[src/rtl/serial_fa_adder.sv]
// Bit-serial add controller driving an external full-adder cell, LSB first, one bit per clock.
// Optional SERIAL_SUB_EN adds a 'sub' input that selects a - b (two's complement) instead of a + b.
module serial_fa_adder #(
    parameter int unsigned WIDTH = 8,
    parameter int unsigned CNT_W = 4
) (
    input  logic             clk,
    input  logic             rst,
    input  logic             start,
    input  logic [WIDTH-1:0] a_in,
    input  logic [WIDTH-1:0] b_in,
    input  logic             cin_in,
`ifdef SERIAL_SUB_EN
    input  logic             sub,
`endif
    output logic             fa_a,
    output logic             fa_b,
    output logic             fa_cin,
    input  logic             fa_sum,
    input  logic             fa_cout,
    output logic             busy,
    output logic             done,
    output logic [WIDTH-1:0] sum_out,
    output logic             cout_out
);

    typedef enum logic [1:0] {
        S_IDLE = 2'd0,
        S_RUN  = 2'd1,
        S_DONE = 2'd2
    } state_t;

    state_t             state_q, state_d;
    logic [WIDTH-1:0]   a_sh_q, a_sh_d;
    logic [WIDTH-1:0]   b_sh_q, b_sh_d;
    logic [WIDTH-1:0]   sum_sh_q, sum_sh_d;
    logic [WIDTH-1:0]   sum_out_q, sum_out_d;
    logic               carry_q, carry_d;
    logic               cout_q, cout_d;
    logic               busy_q, done_q;
    logic [CNT_W-1:0]   cnt_q, cnt_d;
    logic               last_bit;
    logic               sub_sel;

    assign last_bit = (cnt_q == CNT_W'(WIDTH - 1));

`ifdef SERIAL_SUB_EN
    assign sub_sel = sub;
`else
    assign sub_sel = 1'b0;
`endif

    // State register
    always_ff @(posedge clk) begin
        if (rst) state_q <= S_IDLE;
        else     state_q <= state_d;
    end

    // Next-state logic; start is only honoured in IDLE
    always_comb begin
        state_d = S_IDLE;
        case (state_q)
            S_IDLE:  state_d = start ? S_RUN : S_IDLE;
            S_RUN:   state_d = last_bit ? S_DONE : S_RUN;
            S_DONE:  state_d = S_IDLE;
            default: state_d = S_IDLE;
        endcase
    end

    // FA operand drive: combinational from flops, forced low outside RUN
    always_comb begin
        fa_a   = 1'b0;
        fa_b   = 1'b0;
        fa_cin = 1'b0;
        if (state_q == S_RUN) begin
            fa_a   = a_sh_q[0];
            fa_b   = b_sh_q[0];
            fa_cin = carry_q;
        end
    end

    // Datapath next values
    always_comb begin
        a_sh_d    = a_sh_q;
        b_sh_d    = b_sh_q;
        sum_sh_d  = sum_sh_q;
        sum_out_d = sum_out_q;
        carry_d   = carry_q;
        cout_d    = cout_q;
        cnt_d     = cnt_q;
        if (state_q == S_IDLE && start) begin
            a_sh_d  = a_in;
            b_sh_d  = sub_sel ? ~b_in : b_in;
            carry_d = sub_sel ? 1'b1 : cin_in;
            cnt_d   = '0;
        end else if (state_q == S_RUN) begin
            sum_sh_d = (sum_sh_q >> 1) | {fa_sum, {(WIDTH-1){1'b0}}};
            a_sh_d   = a_sh_q >> 1;
            b_sh_d   = b_sh_q >> 1;
            carry_d  = fa_cout;
            cnt_d    = cnt_q + CNT_W'(1);
            if (last_bit) begin
                sum_out_d = sum_sh_d;
                cout_d    = fa_cout;
            end
        end
    end

    always_ff @(posedge clk) begin
        if (rst) begin
            a_sh_q    <= '0;
            b_sh_q    <= '0;
            sum_sh_q  <= '0;
            sum_out_q <= '0;
            carry_q   <= 1'b0;
            cout_q    <= 1'b0;
            cnt_q     <= '0;
            busy_q    <= 1'b0;
            done_q    <= 1'b0;
        end else begin
            a_sh_q    <= a_sh_d;
            b_sh_q    <= b_sh_d;
            sum_sh_q  <= sum_sh_d;
            sum_out_q <= sum_out_d;
            carry_q   <= carry_d;
            cout_q    <= cout_d;
            cnt_q     <= cnt_d;
            busy_q    <= (state_d == S_RUN);
            done_q    <= (state_d == S_DONE);
        end
    end

    assign busy     = busy_q;
    assign done     = done_q;
    assign sum_out  = sum_out_q;
    assign cout_out = cout_q;

endmodule

[config.mk]
export PLATFORM = ihp-sg13g2
export DESIGN_NAME = serial_fa_adder
export DESIGN_NICKNAME = d
export VERILOG_FILES = /design/src/rtl/serial_fa_adder.sv
export SDC_FILE = /design/constraint.sdc
export NUM_CORES = 1
export LEC_CHECK = 0
export BUFFER_PORTS_ARGS = -buffer_cell sg13g2_buf_1
export CAP_MARGIN = 15
export CORE_ASPECT_RATIO = 1.4
export CORE_UTILIZATION = 40
export DETAILED_ROUTE_END_ITERATION = 12
export GPL_ROUTABILITY_DRIVEN = 0
export PLACE_DENSITY = 0.74
export REMOVE_ABC_BUFFERS = 1
export SLEW_MARGIN = 20
export SYNTH_ARGS = -nofsm -noshare
export SYNTH_HDL_FRONTEND = slang
export SYNTH_SLANG_ARGS = --single-unit
export TNS_END_PERCENT = 1
[constraint.sdc]
create_clock -name clk -period 0.9 [get_ports clk]
set_input_delay 0.135 -clock clk [delete_from_list [all_inputs] [get_ports clk]]
set_output_delay 0.135 -clock clk [all_outputs]
set_load 0.05 [all_outputs]
======== Yosys cells after proc, flatten, opt, wreduce, memory -nomap -nowiden ========
Cells that the tools add are included.
cells by class
  mux-type cells .......................... 12
  reductions and logical operators ........ 6
  add/sub/neg operators ................... 1
  bitwise logic cells ..................... 2
  $lt $le $gt $ge ......................... 0
  shift-type cells ........................ 0
  multiply operators ...................... 0
  eq/ne operators ......................... 4
  divide/modulo/power cells ............... 0
operators by type and width
  cell                   number
  $mux W8                4
  $or A7 B8 Y8           1
  $mux W1                6
  $add A4 B1 Y4 const B  1
  $eq A2 B1 Y1 const B   2
  $eq A4 B3 Y1 const B   1
  $pmux W2 S2            1
  $reduce_and A3 Y1      1
  $eq A2 B2 Y1 const B   1
  $logic_not A2 Y1       1
  $mux W2                1
  $reduce_and A2 Y1      1
  $reduce_bool A2 Y1     1
  $reduce_or A2 Y1       1
  $logic_and A1 B1 Y1    1
  $not A1 Y1             1
word-level totals
  bits in read-only memories .............. 0
  output and inout bits ................... 14
  register bits after elaboration ......... 42
  bits in writable memories ............... 0
  word-level logic and storage cells ...... 35
  memories kept ........................... 0
  latch bits .............................. 0

======== Depth between registers and ports, before layout ========
Gate-level depths: netlist (run 1).
  word-level depth ........................ 4
  depth in mapped cells ................... 6

======== Worst setup path before layout (run 1) ========
No wires, ideal clock.
  path type ............................... reg2out
  start ................................... register state_q[1]
  end ..................................... output port fa_a
  data required time ...................... 0.765 ns
  path slack .............................. -0.189 ns
  arrival time ............................ 0.954 ns
  path buffers ............................ 1
  cell stages (with the launch flop) ...... 4
  path through ............................ dfrbpq_1 nand2b_2 buf_1 nor2_1
on the way
  longest elaborated chain between the ends .. 2
ends and longest elaborated chain
  item                      line  text
  start: declaration        33    state_t state_q, state_d;
  start signal: assignment  56    else state_q <= state_d;
  $eq A2 B1 Y1              75    if (state_q == S_RUN) begin
  $mux W1                   75
  end: declaration          16    output logic fa_a,
Every way passes these cells.

======== Worst setup path after layout (run 1) ========
Same ends and word-level chain as after synthesis.

==> out/summary.txt, run 1 <==
Pins over their fanout limit - 0
CP endpoint kind - output port
Buffers on Ports - 35
Max frequency - 1052 MHz
Most frequent cells in the layout - 50 x buf_1, 39 x tiehi, 37 x dfrbpq_1, 32 x nand2_1, 22 x a21oi_1
Tcrit/Tclk final - 105.6%
WS Path Type - flop to output port
Finished Core Util - 54.17%
Ports - 36
Clk buf depth - 2
Fin nets - 324
Status - finished, violations left
Critical path's most frequent cell - buf_8
Slew margin rel. - 90.99%
Antenna diodes - 0
H-Tree Depth - 3
RSZ-0062 raised after global routing - true
Drt pass-1 iters - 4
Fin crit period - 950.4 ps
Largest net degree at the start of global routing - 9
VDD IR max - 7.087 mV
Post-synthesis simple-gate area fraction - 17.56%
Fin cells - 301
Seq cells post-synth - 39
PD cells - 791.8 nW/um^2
Root Driver - buf_4
Clk_skew - 4.642 ps
Initial drt markers - 82
Data required, critical path - 760 ps
Complex-gate fraction of the synthesized area - 17.02%
Main combinational cell family by area after synthesis - simple AND/OR/NAND/NOR gates
Commonest non-fill, non-tap cell in the layout - buf_1
DRC viols - 0
Die ar. - 16270 um^2
Worst hold path class - input port to flop
Gate power share - 8.6%
Layout cell share with drive strength beyond 1 - 19.93%
Mapped cell area - 3400 um^2
Post-synthesis xor/xnor area fraction - 1.708%
Average size of a mapped cell - 17.53 um^2
Post-synth cell types - 23
Clk sinks - 39
Internal power - 0.002931 W
FP Rows - 28
Placed Cells - 289
CP startpoint kind - flop
Crit-path leading delay family - simple AND/OR/NAND/NOR gates
Drt total wl - 5.946 mm
Max-slew violation count - 0
Final setup viols - 12
Critical Path AT - 820 ps
Yosys warns - 1
Initial antenna violation count - 0
Mux cell area share after synthesis - 0%
Later-pin clock latency in the skew report - 230 ps
Area delta synth->final - 30.31%
Worst-path clk slew - 40 ps
Final Hold Vio Count - 0
Sw frac - 16.46%
Crit-path max FO - 5
Post-Synthesis Cells - 194
Buf/Inv on CP - 2
CTS tree - built
GRT Total Usage - 5.546%
PnR worst setup slack - -50.39 ps
CTS Hold Bufs - 0
Vias per cell - 5.003
Violated checks - setup timing
Core area - 8179 um^2
Max-cap violations - 0
Sequential share of power - 69.7%
Clock power frac - 21.7%
N_taps - 0
LEAKAGE - 254.2 nW
Total number of vias - 1506
Initial Utilization - 41.57%
Vias in the first global route - 1561
Cell Chain, Critical Path - nand2b_2 -> buf_8 -> nor2_2 -> buf_8
Sequential fraction of the synthesis area - 56.19%
First-pass GRT wire length - 9.741 mm
ANT nets after route - 0
Worst Tran Pin Value - 225.9 ps
CP max stage cell - dfrbpq_2
Die X - 112.9 um
Routed WL per cell - 19.75 um
Die Ht - 144.1 um
GRT overflow - 0
Post-DP HPWL - 4.704 mm
Max incr delay on CP - 190 ps
TritonCTS Buffers - 9
NetSw - 0.0005775 W
==> power groups by stage <==
stage	sequential [W]	clock [W]	combinational, W
finish	0.00245	0.000760	0.000302
detailed placement	0.00247	0	0.000276
global placement	0.00247	0	0.000270
CTS	0.00244	0.000788	0.000292
floorplan	0.00247	0	0.000128
global route	0.00245	0.000866	0.000337
==> kinds of logic after synthesis <==
logic type             Yosys count
buffers and inverters           31
XOR/XNOR                         4
AND/OR/NAND/NOR                 70
other                            1
AO/OA/AOI/OAI                   49
flip-flops                      39
==> through the flow <==
stage                     setup WS [ps]  total power [W]  hold WS (ps)  TNS [ps]  instance area, um^2
after floorplan                  -644.3         0.002600         184.9    -17130                 3514
after global placement           -13.44         0.002740         281.5    -72.37                 4186
after detailed placement         -51.12         0.002748         288.3    -617.9                 4186
after CTS                        -68.84         0.003525         68.14    -339.8                 4391
after global routing             -121.5         0.003652         68.06     -1700                 4431
final                            -50.39         0.003508         79.59    -235.5                 4431
==> synthesized netlist by cell type, drive strengths merged <==
cell type  instances  area (um^2)
a21oi             31        330.2
a221oi            15        217.7
a22oi              2        21.70
and2               1        9.072
buf               15        161.5
dfrbpq            39         1911
inv               16        87.09
nand2             41        330.2
nand2b            11        105.2
nand4              1        10.89
nor2               6        43.55
nor2b              3        27.22
nor3               7        70.76
o21ai              1        9.072
tiehi              1        7.258
xnor2              2        29.03
xor2               2        29.03
==> final cells by class <==
| type | count | area, um^2 |
|---|---|---|
| Clock inverter | 1 | 5.443 |
| Multi-Input combinational cell | 123 | 1246 |
| Fill cell | 469 | 3749 |
| Tie cell | 39 | 283.0 |
| Clock buffer | 9 | 130.6 |
| Timing Repair Buffer | 74 | 758.4 |
| Inverter | 16 | 92.53 |
| Sequential cell | 39 | 1914 |
==> repair_timing <==
item / in CTS / in global routing
gates resized for setup: 12 / 8
setup endpoints to repair: 29 / 38
pin swaps: 5 / 4
setup buffers: 2 / 0
==> state kept, by name, summed over array words and instances, names as in the netlist <==
signal    flops
sum_sh_q      7
carry_q       1
cnt_q         4
sum_out       8
b_sh_q        8
a_sh_q        8
busy          1
cout_out      1
state_q       1
==> final timing paths <==
check / end / depth (start not counted) / slack [ps] / startpoint
min reg2reg: b_sh_q[5]$_SDFFE_PP0P_ / 2 / 300 / b_sh_q[6]$_SDFFE_PP0P_
max: fa_a / 4 / -50 / state_q[1]$_SDFF_PP0_
min: a_sh_q[7]$_SDFFE_PP0P_ / 3 / 80 / a_in[7]
max reg2reg: sum_out[1]$_SDFFE_PP0P_ / 5 / -20 / state_q[1]$_SDFF_PP0_
==> per-layer routing <==
| metal | part of all wire, % | global-route usage [%] | routed length, um |
|---|---|---|---|
| Metal4 | 0.74 | 0 | 44 |
| Metal2 | 61 | 15.38 | 3650 |
| Metal5 | 0 | 0 | 0 |
| Metal3 | 38 | 7.554 | 2251 |
==> worst min-delay path: stages <==
cell	delay (ps)
buf_1	50
a22oi_1	60
nor2_1	30
(Power assumes the default switching activity.)
==> inputs of run 2 (changes only) <==
--- a/config.mk
+++ b/config.mk
@@ -13,6 +13,7 @@
 export GPL_ROUTABILITY_DRIVEN = 0
 export PLACE_DENSITY = 0.74
 export REMOVE_ABC_BUFFERS = 1
+export SETUP_SLACK_MARGIN = 0.5
 export SLEW_MARGIN = 20
 export SYNTH_ARGS = -nofsm -noshare
 export SYNTH_HDL_FRONTEND = slang
==> out/summary.txt, run 2 (synthesized netlist as in run 1, its figures left out) <==
Buffers on Ports - 35 (unchanged)
Max-cap violations - 0 (unchanged)
Later-pin clock latency in the skew report - 230 ps (about the same)
First-pass GRT wire length - 9.763 mm (+0.23%)
Initial antenna violation count - 0 (unchanged)
Fin crit period - 950.2 ps (-0.2126 ps)
Final Hold Vio Count - 0 (unchanged)
RSZ-0062 raised after global routing - true
Worst-path clk slew - 40 ps (about the same)
TritonCTS Buffers - 9 (unchanged)
VDD IR max - 7.066 mV (-0.30%)
FP Rows - 28 (unchanged)
Drt total wl - 5.959 mm (+0.22%)
Clk sinks - 39 (unchanged)
Ports - 36 (unchanged)
H-Tree Depth - 3 (unchanged)
Die Ht - 144.1 um (unchanged)
Core area - 8179 um^2 (unchanged)
Wire length on Metal4 - 20 um (-55%)
ANT nets after route - 0 (unchanged)
Crit-path max FO - 5 (unchanged)
Sequential share of power - 69.5% (-0.2 points)
Post-DP HPWL - 4.704 mm (unchanged)
Data required, critical path - 760 ps (about the same)
Status - finished, violations left
CTS Hold Bufs - 0 (unchanged)
GRT overflow - 0 (unchanged)
Internal power - 0.002942 W (+0.38%)
CP startpoint kind - flop
GRT Total Usage - 5.578% (+0.031 points)
Fin area - 4487 um^2 (+1.3%)
Die X - 112.9 um (unchanged)
Gate power share - 9.0% (+0.4 points)
Vias in the first global route - 1555 (-0.38%)
Antenna diodes - 0 (unchanged)
Initial Utilization - 41.57% (unchanged)
WS Path Type - flop to output port
Clock power frac - 21.5% (-0.2 points)
Post-place instance area - 4186 um^2 (unchanged)
WL Metal2 - 3.669 mm (+0.52%)
Pins over their fanout limit - 0 (unchanged)
Commonest non-fill, non-tap cell in the layout - buf_1
Metal3 Wirelength - 2.269 mm (+0.80%)
CP max stage cell - dfrbpq_2
Setup WS pre-CTS - -51.12 ps (unchanged)
Worst R2R Path Depth - 5 (unchanged)
Area delta synth->final - 31.96%
Vias per cell - 5.013 (+0.20%)
PD cells - 784.3 nW/um^2 (-0.95%)
Slew margin rel. - 91.04% (about the same)
Drt pass-1 iters - 4 (unchanged)
Worst hold path class - input port to flop
Fin nets - 324 (unchanged)
NetSw - 0.0005772 W (about the same)
Die ar. - 16270 um^2 (unchanged)
Worst Tran Pin Value - 224.8 ps (-1.148 ps)
LEAKAGE - 252.0 nW (-0.85%)
DRC viols - 0 (unchanged)
Sw frac - 16.40% (-0.059 points)
CTS tree - built
Hold Path Cell Cnt - 3 (unchanged)
Routed WL per cell - 19.80 um (+0.22%)
Root Driver - buf_4
Crit-path leading delay family - simple AND/OR/NAND/NOR gates
Clk buf depth - 2 (unchanged)
Clk_skew - 4.425 ps (-0.2169 ps)
Layout cell share with drive strength beyond 1 - 20.93% (+1.0 points)
Buf/Inv on CP - 2 (unchanged)
Initial drt markers - 80 (-2.4%)
Largest net degree at the start of global routing - 9 (unchanged)
Violated checks - setup timing
Final setup viols - 12 (unchanged)
Max-slew violation count - 0 (unchanged)
Tcrit/Tclk final - 105.6% (about the same)
Max frequency - 1052 MHz (about the same)
CP endpoint kind - output port
Critical path's most frequent cell - buf_8
Cell Chain, Critical Path - nand2b_2 -> buf_8 -> nor2_2 -> buf_8
Crit path depth - 4 (unchanged)
Critical Path AT - 820 ps (about the same)
Most frequent cells in the layout - 49 x buf_1, 39 x tiehi, 36 x dfrbpq_1, 32 x nand2_1, 21 x a21oi_1
N_taps - 0 (unchanged)
Max incr delay on CP - 190 ps (about the same)
Finished Core Util - 54.86% (+0.69 points)
PnR worst setup slack - -50.18 ps (+0.2126 ps)
Total number of vias - 1509 (+0.20%)
-- run 2: cell count changes in the layout (fill, tap and decap cells not counted) --
cell	delta
inv_4	-1
dfrbpq_1	-1
buf_2	-4
a21oi_1	-1
buf_8	+6
buf_1	-1
dfrbpq_2	+1
inv_2	+1
buf_16	-1
a21oi_2	+1
-- run 2: repair_timing --
action / 4_1_cts / 5_1_grt
setup buffers: 2 / 0
setup endpoints to repair: 53 / 53
resized for setup: 26 / 3
hold endpoints to repair: 0 / 0
pin swaps: 15 / 4
-- run 2: per-layer routing --
layer | up-vias | track usage, % | part of all wire (%)
Metal4 | 0 | 0 | 0.34
Metal5 | - | 0 | 0
Metal1 | 864 | - | -
Metal2 | 639 | 15.58 | 62
Metal3 | 6 | 7.508 | 38
-- run 2: area by class of cell --
| cell class | count | area (um^2) |
|---|---|---|
| clock buffer | 9 | 130.6 |
| clock inverter | 1 | 5.443 |
| fill | 469 | 3692 |
| inverter | 16 | 88.91 |
| multi-input combinational | 123 | 1252 |
| sequential | 39 | 1916 |
| tie | 39 | 283.0 |
| timing repair buffer | 74 | 811.0 |
-- run 2: final timing paths --
check / startpoint / endpoint / slack (ps)
min reg2reg: b_sh_q[6]$_SDFFE_PP0P_ / b_sh_q[5]$_SDFFE_PP0P_ / 300
max reg2reg: state_q[1]$_SDFF_PP0_ / sum_out[1]$_SDFFE_PP0P_ / -30
min: a_in[7] / a_sh_q[7]$_SDFFE_PP0P_ / 80
max: state_q[1]$_SDFF_PP0_ / fa_a / -50
-- run 2: tightest hold or removal path, delay by kind of cell --
kind / cells / cell delay [ps]
buffers and inverters: 1 / 50
and+or+nand+nor: 1 / 30
AOI/OAI and AO/OA: 1 / 60
-- run 2: power by group through the flow --
stage	clock, W	sequential (W)	combinational, W
2_1_floorplan	0	0.00247	0.000128
3_3_place_gp	0	0.00247	0.000270
3_5_place_dp	0	0.00247	0.000276
4_1_cts	0.000788	0.00244	0.000313
5_1_grt	0.000867	0.00245	0.000351
6_report	0.000758	0.00245	0.000315
-- run 2: metrics by stage --
step	power [W]	TNS [ps]	cells	hold slack, ps
2_1_floorplan	0.002600	-17130	217	184.9
3_3_place_gp	0.002740	-72.37	289	281.5
3_5_place_dp	0.002748	-617.9	289	288.3
4_1_cts	0.003546	-313.0	301	75.99
5_1_grt	0.003667	-1679	301	68.82
6_report	0.003519	-270.7	301	84.79
==> inputs of run 3 (changes only) <==
--- a/config.mk
+++ b/config.mk
@@ -7,7 +7,6 @@
 export LEC_CHECK = 0
 export BUFFER_PORTS_ARGS = -buffer_cell sg13g2_buf_1
 export CAP_MARGIN = 15
-export CORE_ASPECT_RATIO = 1.4
 export CORE_UTILIZATION = 40
 export DETAILED_ROUTE_END_ITERATION = 12
 export GPL_ROUTABILITY_DRIVEN = 0
==> out/summary.txt, run 3 (synthesized netlist as in run 1, its figures left out) <==
Largest net degree at the start of global routing - 9 (unchanged)
Ports - 36 (unchanged)
PD cells - 734.9 nW/um^2 (-6.3%)
Placed Cells - 292 (+1.0%)
Drt pass-1 iters - 4 (unchanged)
Routed WL per cell - 19.71 um (-0.42%)
Critical Path AT - 810 ps (about the same)
GRT overflow - 0 (unchanged)
Initial antenna violation count - 0 (unchanged)
Core area - 8317 um^2 (+1.7%)
Final Hold Vio Count - 0 (unchanged)
N_taps - 0 (unchanged)
Die Ht - 127.2 um (-12%)
Critical path's most frequent cell - buf_8
Initial drt markers - 75 (-6.3%)
GRT Total Usage - 5.426% (-0.15 points)
Clk_skew - 1.305 ps (-3.120 ps)
VDD IR max - 5.252 mV (-26%)
Data required, critical path - 760 ps (about the same)
WS Path Type - flop to output port
Fin cells - 307 (+2.0%)
Vias per cell - 5.068 (+1.1%)
Max-cap violations - 0 (unchanged)
LEAKAGE - 253.9 nW (+0.76%)
CP endpoint kind - output port
ANT nets after route - 0 (unchanged)
PnR worst setup slack - -49.59 ps (+0.5887 ps)
Wire length on Metal4 - 110 um (+450%)
Setup WS pre-CTS - -99.20 ps (-48.09 ps)
Violated checks - setup timing
TritonCTS Buffers - 9 (unchanged)
Initial Utilization - 40.88% (-0.69 points)
Worst Tran Pin Value - 163.1 ps (-61.62 ps)
Buffers on Ports - 35 (unchanged)
Clk sinks - 39 (unchanged)
Drt total wl - 6.052 mm (+1.6%)
Top sig layer - Metal5
Die ar. - 16180 um^2 (-0.57%)
CTS tree - built
RSZ-0062 raised after global routing - true
Final setup viols - 6 (-6)
Max frequency - 1053 MHz (about the same)
Fin nets - 330 (+1.9%)
Vias in the first global route - 1588 (+2.1%)
WL Metal2 - 3.671 mm (about the same)
First-pass GRT wire length - 9.698 mm (-0.67%)
Metal3 Wirelength - 2.253 mm (-0.71%)
CP max stage cell - dfrbpq_2
Clk buf depth - 2 (unchanged)
FP Rows - 24 (-14%)
Area delta synth->final - 40.71%
Later-pin clock latency in the skew report - 220 ps (about the same)
Commonest non-fill, non-tap cell in the layout - buf_1
Total number of vias - 1556 (+3.1%)
Worst hold path class - input port to flop
Root Driver - buf_4
Max incr delay on CP - 210 ps (+20 ps)
DRC viols - 0 (unchanged)
Crit-path max FO - 5 (unchanged)
Cell Chain, Critical Path - buf_1 -> nand2b_2 -> buf_8 -> nor2_2 -> buf_8
CTS Hold Bufs - 0 (unchanged)
Max-slew violation count - 0 (unchanged)
CP startpoint kind - flop
Worst-path clk slew - 40 ps (about the same)
Most frequent cells in the layout - 41 x buf_1, 39 x tiehi, 32 x nand2_1, 28 x dfrbpq_1, 22 x buf_8
Tcrit/Tclk final - 105.5% (about the same)
Slew margin rel. - 93.49% (+2.5 points)
Layout cell share with drive strength beyond 1 - 28.34% (+7.4 points)
Die X - 127.2 um (+13%)
Pins over their fanout limit - 0 (unchanged)
Antenna diodes - 0 (unchanged)
Register-to-register path setup slack - -10 ps (+20 ps)
H-Tree Depth - 3 (unchanged)
Status - finished, violations left
Hold Slack - 97.03 ps (+12.24 ps)
Fin crit period - 949.6 ps (-0.5887 ps)
Post-DP HPWL - 4.445 mm (-5.5%)
Tot Pwr - 0.003516 W (about the same)
[run 3: cell type report]
cell class	count	area, um^2
fillers	451	3533
flip-flops and latches	39	1931
multi-input cells	123	1261
repair buffers	80	1085
tie cells	39	283.0
clock buffers	9	130.6
inverters	16	88.91
clock inverters	1	5.443
[run 3: metrics by stage]
stage / cell area, um^2 / setup TNS, ps / util [%]
after floorplan: 3514 / -17130 / -
after global placement: 4286 / -720.5 / 51.53
after detailed placement: 4286 / -1061 / 51.53
after CTS: 4703 / -272.1 / 56.54
after global routing: 4785 / -1860 / 57.53
final: 4785 / -162.5 / 57.53
[run 3: where the power goes]
group | switching (W) | internal (W) | total, W
sequential | 0.0000205 | 0.00243 | 0.00245
combinational | 0.000174 | 0.000152 | 0.000326
clock | 0.000374 | 0.000370 | 0.000744
[run 3: critical path: cells and delay by family (launching register included)]
| kind | cells | cell delay [ps] |
|---|---|---|
| buf+inv | 3 | 260 |
| flops | 1 | 210 |
| simple gates | 2 | 130 |
[run 3: worst paths after layout]
| check | startpoint | endpoint | cells past startpoint |
|---|---|---|---|
| worst min-delay path | fa_sum | sum_out[7]$_SDFFE_PP0P_ | 3 |
| worst max-delay path | busy$_SDFF_PP0_ | fa_cin | 5 |
| worst min register to register | sum_sh_q[4]$_SDFFE_PP0P_ | sum_out[3]$_SDFFE_PP0P_ | 2 |
| worst max register to register | busy$_SDFF_PP0_ | cout_out$_SDFFE_PP0P_ | 7 |
[run 3: repair_timing]
action                     4_1_cts  5_1_grt
setup endpoints to repair       53       53
gates resized for setup         56        9
setup buffers                    3        2
pin swaps                       25        7
[run 3: metal layers]
layer | vias up | GRT usage (%)
Metal3 | 23 | 7.475
Metal5 | - | 0
Metal2 | 658 | 15.20
Metal4 | 2 | 0
Metal1 | 873 | -
